`src/rtl/mult_pkg.sv`:
```
// Shared definitions for the iterative arithmetic blocks.
// State encoding and counter sizing helpers.
package mult_pkg;

  typedef enum logic [1:0] {
    S_IDLE = 2'd0,
    S_RUN  = 2'd1,
    S_DONE = 2'd2
  } state_t;

  function automatic int cnt_width(input int w);
    return $clog2(w + 1);
  endfunction

endpackage

```
`src/rtl/seq_multiplier.sv`:
```
// Iterative shift-and-add multiplier, WIDTH cycles per product.
// Same start/ready handshake as the sequential divider.
module seq_multiplier
  import mult_pkg::*;
#(
  parameter int WIDTH = 13
) (
  input  logic               clk,
  input  logic               reset,
  input  logic               start,
  input  logic               sign,
  input  logic [WIDTH-1:0]   multiplicand,
  input  logic [WIDTH-1:0]   multiplier,
  output logic [2*WIDTH-1:0] product,
  output logic               busy,
  output logic               ready
);

  localparam int CNT_W = cnt_width(WIDTH);
  localparam int PW    = 2 * WIDTH;

  state_t           state;
  logic             neg;
  logic [PW-1:0]    mcand_reg;
  logic [PW-1:0]    acc;
  logic [WIDTH-1:0] mplier_reg;
  logic [CNT_W-1:0] count;

  logic [WIDTH-1:0] mag_a;
  logic [WIDTH-1:0] mag_b;
  logic [PW-1:0]    acc_next;
  logic [PW-1:0]    prod_next;

  // Magnitudes are unsigned, so -2^(W-1) stays representable.
  always_comb begin
    mag_a = (sign & multiplicand[WIDTH-1]) ? -multiplicand : multiplicand;
    mag_b = (sign & multiplier[WIDTH-1]) ? -multiplier : multiplier;
    acc_next = acc + (mplier_reg[0] ? mcand_reg : '0);
    prod_next = neg ? -acc_next : acc_next;
  end

  always_ff @(posedge clk or posedge reset) begin
    if (reset) begin
      state      <= S_IDLE;
      neg        <= 1'b0;
      mcand_reg  <= '0;
      acc        <= '0;
      mplier_reg <= '0;
      count      <= '0;
      product    <= '0;
      busy       <= 1'b0;
      ready      <= 1'b0;
    end else if (start) begin
      neg        <= sign & (multiplicand[WIDTH-1] ^ multiplier[WIDTH-1]);
      mcand_reg  <= {{WIDTH{1'b0}}, mag_a};
      mplier_reg <= mag_b;
      acc        <= '0;
      count      <= CNT_W'(WIDTH);
      state      <= S_RUN;
      busy       <= 1'b1;
      ready      <= 1'b0;
    end else begin
      unique case (state)
        S_RUN: begin
          acc        <= acc_next;
          mcand_reg  <= mcand_reg << 1;
          mplier_reg <= mplier_reg >> 1;
          count      <= count - CNT_W'(1);
          if (count == CNT_W'(1)) begin
            product <= prod_next;
            state   <= S_DONE;
            busy    <= 1'b0;
            ready   <= 1'b1;
          end
        end
        S_DONE: begin
          ready <= 1'b0;
          state <= S_IDLE;
        end
        default: begin
          ready <= 1'b0;
          state <= S_IDLE;
        end
      endcase
    end
  end

endmodule

```
`config.mk`:
```
export PLATFORM = ihp-sg13g2
export DESIGN_NAME = seq_multiplier
export DESIGN_NICKNAME = d
export VERILOG_FILES = /design/src/rtl/mult_pkg.sv /design/src/rtl/seq_multiplier.sv
export SDC_FILE = /design/constraint.sdc
export NUM_CORES = 1
export LEC_CHECK = 0
export BUFFER_PORTS_ARGS = -buffer_cell sg13g2_buf_2
export CAP_MARGIN = 40
export CORE_MARGIN = 20
export CORE_UTILIZATION = 35
export CTS_BUF_LIST = sg13g2_buf_2
export DETAILED_ROUTE_END_ITERATION = 8
export HOLD_SLACK_MARGIN = 0.15
export MAX_ROUTING_LAYER = Metal4
export PLACE_DENSITY = 0.57
export SLEW_MARGIN = 20
export SYNTH_ARGS = -nofsm -noshare
export SYNTH_HDL_FRONTEND = slang
export SYNTH_SLANG_ARGS = --single-unit
```
`constraint.sdc`:
```
create_clock -name clk -period 7.05 [get_ports clk]
set_input_delay 1.0575 -clock clk [delete_from_list [all_inputs] [get_ports clk]]
set_output_delay 1.0575 -clock clk [all_outputs]
set_load 0.05 [all_outputs]
```
==> results of run 1 <==
==> routing by layer <==
layer   track usage, %  vias up  wire, um
Metal1               -     3917         -
Metal2            15.3     3357     14500
Metal3            11.5      101     13900
Metal4               0        0       516
Metal5               -        -         0
==> logic make-up after synthesis <==
kind of cell    share of synthesized area [%]
flops                                    33.6
buf+inv                                  7.65
mux                                      3.27
simple gates                             27.2
xor+xnor                                 9.97
compound gates                           18.2
==> worst paths after layout <==
kind	slack [ns]	to	cells past startpoint
worst max-delay path	3.86	product[25]	17
worst min-delay path	0.29	product[9]	2
worst max register to register	3.86	product[25]	17
worst min register to register	0.29	product[9]	2
max in group asynchronous	4.95	neg	7
min in group asynchronous	1.03	product[23]	2
==> worst reg2reg max path: stages, from the launching register on <==
cell and delay [ns]:
dfrbpq_1 0.25, buf_1 0.18, buf_1 0.20, buf_1 0.18, buf_1 0.19, o21ai_1 0.07
nand3_1 0.10, nand2_1 0.09, a221oi_1 0.30, nor4_1 0.18, a221oi_1 0.26, a221oi_1 0.15
nor3_1 0.27, nand3b_1 0.14, nand4_1 0.13, xnor2_1 0.16, xnor2_1 0.12, o21ai_1 0.09
==> synth_stat cells <==
| cell | count |
|---|---|
| a21o_1 | 14 |
| nand3_1 | 28 |
| buf_1 | 87 |
| xor2_1 | 34 |
| a22oi_1 | 21 |
| mux2_1 | 26 |
| nor3_2 | 3 |
| dfrbpq_1 | 99 |
| nor4_1 | 10 |
| xnor2_1 | 65 |
| and4_1 | 5 |
| a21oi_1 | 92 |
| nand4_1 | 9 |
| nor3_1 | 33 |
| or3_1 | 10 |
| o21ai_1 | 108 |
| or2_1 | 17 |
| buf_2 | 15 |
| or4_1 | 3 |
| inv_1 | 28 |
| nand2b_1 | 18 |
| buf_8 | 4 |
| nor4_2 | 2 |
| buf_16 | 1 |
| nand2b_2 | 1 |
| and2_1 | 19 |
| nor2_1 | 128 |
| nor2b_1 | 19 |
| nand2_1 | 146 |
| a221oi_1 | 28 |
| and3_1 | 6 |
| buf_4 | 3 |
| nand3b_1 | 7 |
==> power by group <==
| group | switching (W) | total, W | internal [W] |
|---|---|---|---|
| combinational | 0.000288 | 0.000462 | 0.000174 |
| clock | 0.000130 | 0.000185 | 0.0000530 |
| sequential | 0.0000424 | 0.000850 | 0.000807 |
| total | 0.000460 | 0.00150 | 0.00103 |
==> final cells by class <==
class	count	area [sq um]	area share, %
Inverter	28	152	1.02
Multi-Input combinational cell	852	8460	56.5
Sequential cell	99	4850	32.4
Clock buffer	17	154	1.03
Clock inverter	13	70.8	0.473
Antenna cell	1	5.44	0.0364
Timing Repair Buffer	161	1270	8.50
==> stage by stage <==
stage                     total power, W  cell area [sq um]
after global placement           0.00133              14700
after floorplan                  0.00123              14400
after global routing             0.00158              15000
final                            0.00150              15000
after detailed placement         0.00133              14700
after CTS                        0.00150              15000
==> impl_metrics.toml, run 1 <==
[setup_path]
crit_buf_inv = 4
r2r_start = "mplier_reg[0]"
cp_max_fo = 8
required_ns = 7.29
crit_path_start_kind = "flop"
cp_cell_sequence = "buf_1, buf_1, buf_1, buf_1, o21ai_1, nand3_1, nand2_1, a221oi_1, nor4_1, a221oi_1, a221oi_1, nor3_1, nand3b_1, nand4_1, xnor2_1, xnor2_1, o21ai_1"
worstSetupPathType = "flop to flop"
worst_ep_arrival_time_ns = 3.43
cpMostUsedCell = "buf_1"
slowest_delay_ns = 0.30
critPathTopFamily = "simple AND/OR/NAND/NOR gates"
critPathSlowestCell = "a221oi_1"
crit_start = "mplier_reg[0]"
crit_path_end_kind = "flop"

[finish]
final_cells = 1171
nFillCells = 2629
syn2layout_area_growth_pct = 3.83
final_common_cell = "nand2_1"
utilization_pct = 37.6
nets = 1189
drive_above_1_share_pct = 6.84
final_cell_mix = "146 x nand2_1, 128 x nor2_1, 108 x o21ai_1, 104 x buf_1, 99 x dfrbpq_1"

[timing]
drv_fanout = 1
fmax_mhz = 314
final.period_utilization_pct = 45.2
finalCriticalPeriod_ns = 3.19
rsz0062_at_grt = "false"
fin_worst_skew_ns = 0.0223
slew_viol_final = 0
final.setup.tns_ns = 0
setup_viol = 0
hold_slack_ns = 0.295
slew-limit-headroom_pct = 84.1
worst_pin_slew_ns = 0.398
finalWorstSetupSlack_ns = 3.86
hold_viol_final = 0

[min_path]
holdCritStartpoint = "product[9]"
hp-class = "flop to flop"

[status]
violations = "fanout limit"
status = "complete, but fails checks"

[power_and_ir_drop]
ir_drop_mv = 1.49
power_density_mw_per_mm2 = 100
p_leak_nw = 1590

[routing]
antenna_left = 0
finalWirelength_um = 28900
via_per_inst = 6.30
drc = 0
drt_pass1_iterations = 4
drt_iter0_markers = 335
routedWlPerCell_um = 24.7
vias = 7375

[synthesis]
yosysWarnings = 1
syn_nets = 1119
synth_area_sq_mm = 0.0144
ys_seq_area_share_pct = 33.6
yosys-top-cells-area = "dfrbpq_1 34%, nand2_1 7.4%, o21ai_1 6.8%"
synth_top_area_cell = "dfrbpq_1"
ys_types = 33
ys_seq_elements = 99
yosysTopAreaCellShare_pct = 33.6
synthCells = 1089
syn_area_per_cell_sq_um = 13.2

[cts]
cts.clk_slew.worst_paths_ns = 0.08
root_buffer = "buf_2"
cts_buffer_depth = 2
cts_inserted_buffers = 17
clock_latency_ns = 0.39
cts_setup_buffers = 0
cts_sinks = 99
htree_levels = 4
cts-resized-gates = 0
cts_hold_buf = 0
tritoncts = "done"

[global_routing]
grt_pass1_vias = 7593
gr-usage-all-layers_pct = 9.16
antenna_found_initial = 1
grt_remaining_overflow = 0
grt_pass1_wl_um = 46400
grt_max_degree = 17

[place]
dpl_worst_slack_ns = 3.93
portBuffers = 57
gp_congestion = 0.628
dp.cells = 1140
hpwl_um = 23000

[floorplanning]
initial_core_util_pct = 36.2
die_w_um = 243
core_area_sq_mm = 0.0398
ioPinCount = 58
die_h_um = 243
taps = 0
die-area_sq_mm = 0.0590
fp-row-count = 52

[job]
drv_cap = 0
(Power assumes the default switching activity.)
==> inputs of run 2 (changes only) <==
Settings changed: PLACE_DENSITY 0.57 to 0.59.
Clock period 7.05 ns to 2.9 ns, I/O delays scaled along.
==> impl_metrics.toml, run 2 (same netlist as run 1, synthesis figures left out) <==
[setup_path]
cp_max_fo = 8
worstSetupPathType = "flop to flop"
required_ns = 3.15
crit_path_start_kind = "flop"
worst_ep_arrival_time_ns = 2.98
crit_path_end_kind = "flop"

[timing]
finalCriticalPeriod_ns = 2.73
hold_slack_ns = 0.250
slew_viol_final = 0
setup_viol = 0
fmax_mhz = 366
hold_viol_final = 0
drv_fanout = 1
fin_worst_skew_ns = 0.0181
slew-limit-headroom_pct = 86.7
rsz0062_at_grt = "true"
final.period_utilization_pct = 94.1
final.setup.tns_ns = 0
worst_pin_slew_ns = 0.332

[floorplanning]
fp-row-count = 52
core_area_sq_mm = 0.0398
die_w_um = 243
initial_core_util_pct = 36.2
taps = 0
die-area_sq_mm = 0.0590
die_h_um = 243
ioPinCount = 58

[place]
hpwl_um = 23600
dp.cells = 1159
gp_congestion = 0.629
postPlaceCellArea_sq_mm = 0.0149
portBuffers = 57

[finish]
final_cells = 1212
nFillCells = 2631
syn2layout_area_growth_pct = 6.55
utilization_pct = 38.6
drive_above_1_share_pct = 8.26
final_cell_mix = "145 x nand2_1, 136 x buf_1, 127 x nor2_1, 108 x o21ai_1, 97 x dfrbpq_1"
stdcell_area_sq_mm = 0.0154
nets = 1230
final_common_cell = "nand2_1"

[global_routing]
grt_pass1_vias = 7604
grt_max_degree = 17
grt_pass1_wl_um = 47000
antenna_found_initial = 1
gr-usage-all-layers_pct = 9.28
grt_remaining_overflow = 0

[cts]
clock_latency_ns = 0.38
cts_inserted_buffers = 17
cts_buffer_depth = 2
htree_levels = 4
root_buffer = "buf_2"
tritoncts = "done"
cts.clk_slew.worst_paths_ns = 0.09
cts_sinks = 99

[routing]
vias = 7534
via_per_inst = 6.22
drt_iter0_markers = 322
routedWlPerCell_um = 24.4
antenna_left = 0
drc = 0
finalWirelength_um = 29600
drt_pass1_iterations = 4

[power_and_ir_drop]
p_leak_nw = 1570
power_density_mw_per_mm2 = 240
ir_drop_mv = 3.47

[status]
violations = "fanout limit"
status = "complete, but fails checks"

[job]
drv_cap = 0

[min_path]
hp-class = "input pin to flop"
-- run 2: cell count changes in the layout (fill, tap and decap cells not counted), moves of 2 or more --
cell,change
buf_1,+32
buf_2,+8
a21oi_1,-3
a21oi_2,+3
dfrbpq_1,-2
dfrbpq_2,+2
nor3_1,-2
nor3_2,+2
nor4_1,-2
nor4_2,+2
-- run 2: metrics by stage --
step / total power, W / worst slack (ns)
5_1_grt: 0.00389 / -0.0316
4_1_cts: 0.00367 / 0.0279
2_1_floorplan: 0.00298 / 0.381
3_5_place_dp: 0.00325 / 0.0866
3_3_place_gp: 0.00325 / 0.107
6_report: 0.00368 / 0.170
-- run 2: worst paths after layout --
| path | start | end | slack [ns] | cells after the start |
|---|---|---|---|---|
| worst max register to register | mcand_reg[14] | acc[25] | 0.17 | 15 |
| worst min register to register | product[16] | product[16] | 0.29 | 2 |
| min in group asynchronous | reset | count[3] | 0.49 | 3 |
| worst min-delay path | multiplier[12] | mplier_reg[12] | 0.25 | 3 |
| worst max-delay path | mcand_reg[14] | acc[25] | 0.17 | 15 |
| max in group asynchronous | reset | mcand_reg[7] | 1.79 | 5 |
-- run 2: cell type report --
cell class,instances,area [sq um],share of cell area [%]
Multi-Input combinational cell,852,8520,55.5
Inverter,28,152,0.992
Clock buffer,17,154,1.00
Sequential cell,99,4850,31.6
Timing Repair Buffer,202,1600,10.4
Clock inverter,13,70.8,0.461
Antenna cell,1,5.44,0.0354
-- run 2: power breakdown --
group	internal (W)	switching [W]	total (W)
Clock	0.000129	0.000309	0.000439
Sequential	0.00196	0.000108	0.00207
Combinational	0.000462	0.000709	0.00117
Total	0.00255	0.00113	0.00368
-- run 2: repair_timing --
action,4_1_cts,5_1_grt
gates resized for setup,0,13
hold buffers,0,0
endpoints found under the setup margin,0,7
setup buffers,0,22
-- run 2: critical path, cell delays in order, from the launching register on --
cell	delay (ns)
dfrbpq_1	0.27
buf_1	0.16
and4_1	0.12
o21ai_1	0.18
a221oi_1	0.16
o21ai_1	0.27
buf_1	0.13
nor3_1	0.05
a221oi_1	0.28
a221oi_1	0.18
nor3_2	0.19
nand3b_1	0.11
nand4_1	0.13
xnor2_1	0.16
o21ai_1	0.10
nor2b_1	0.11
-- run 2: routing by layer --
metal / global-route usage, % / routed length, um / part of all wire [%] / up-vias
Metal4: 0 / 557 / 1.9 / 0
Metal3: 11.6 / 14000 / 47 / 117
Metal1: - / - / - / 4005
Metal2: 15.6 / 15000 / 51 / 3412
Metal5: - / 0 / 0 / -
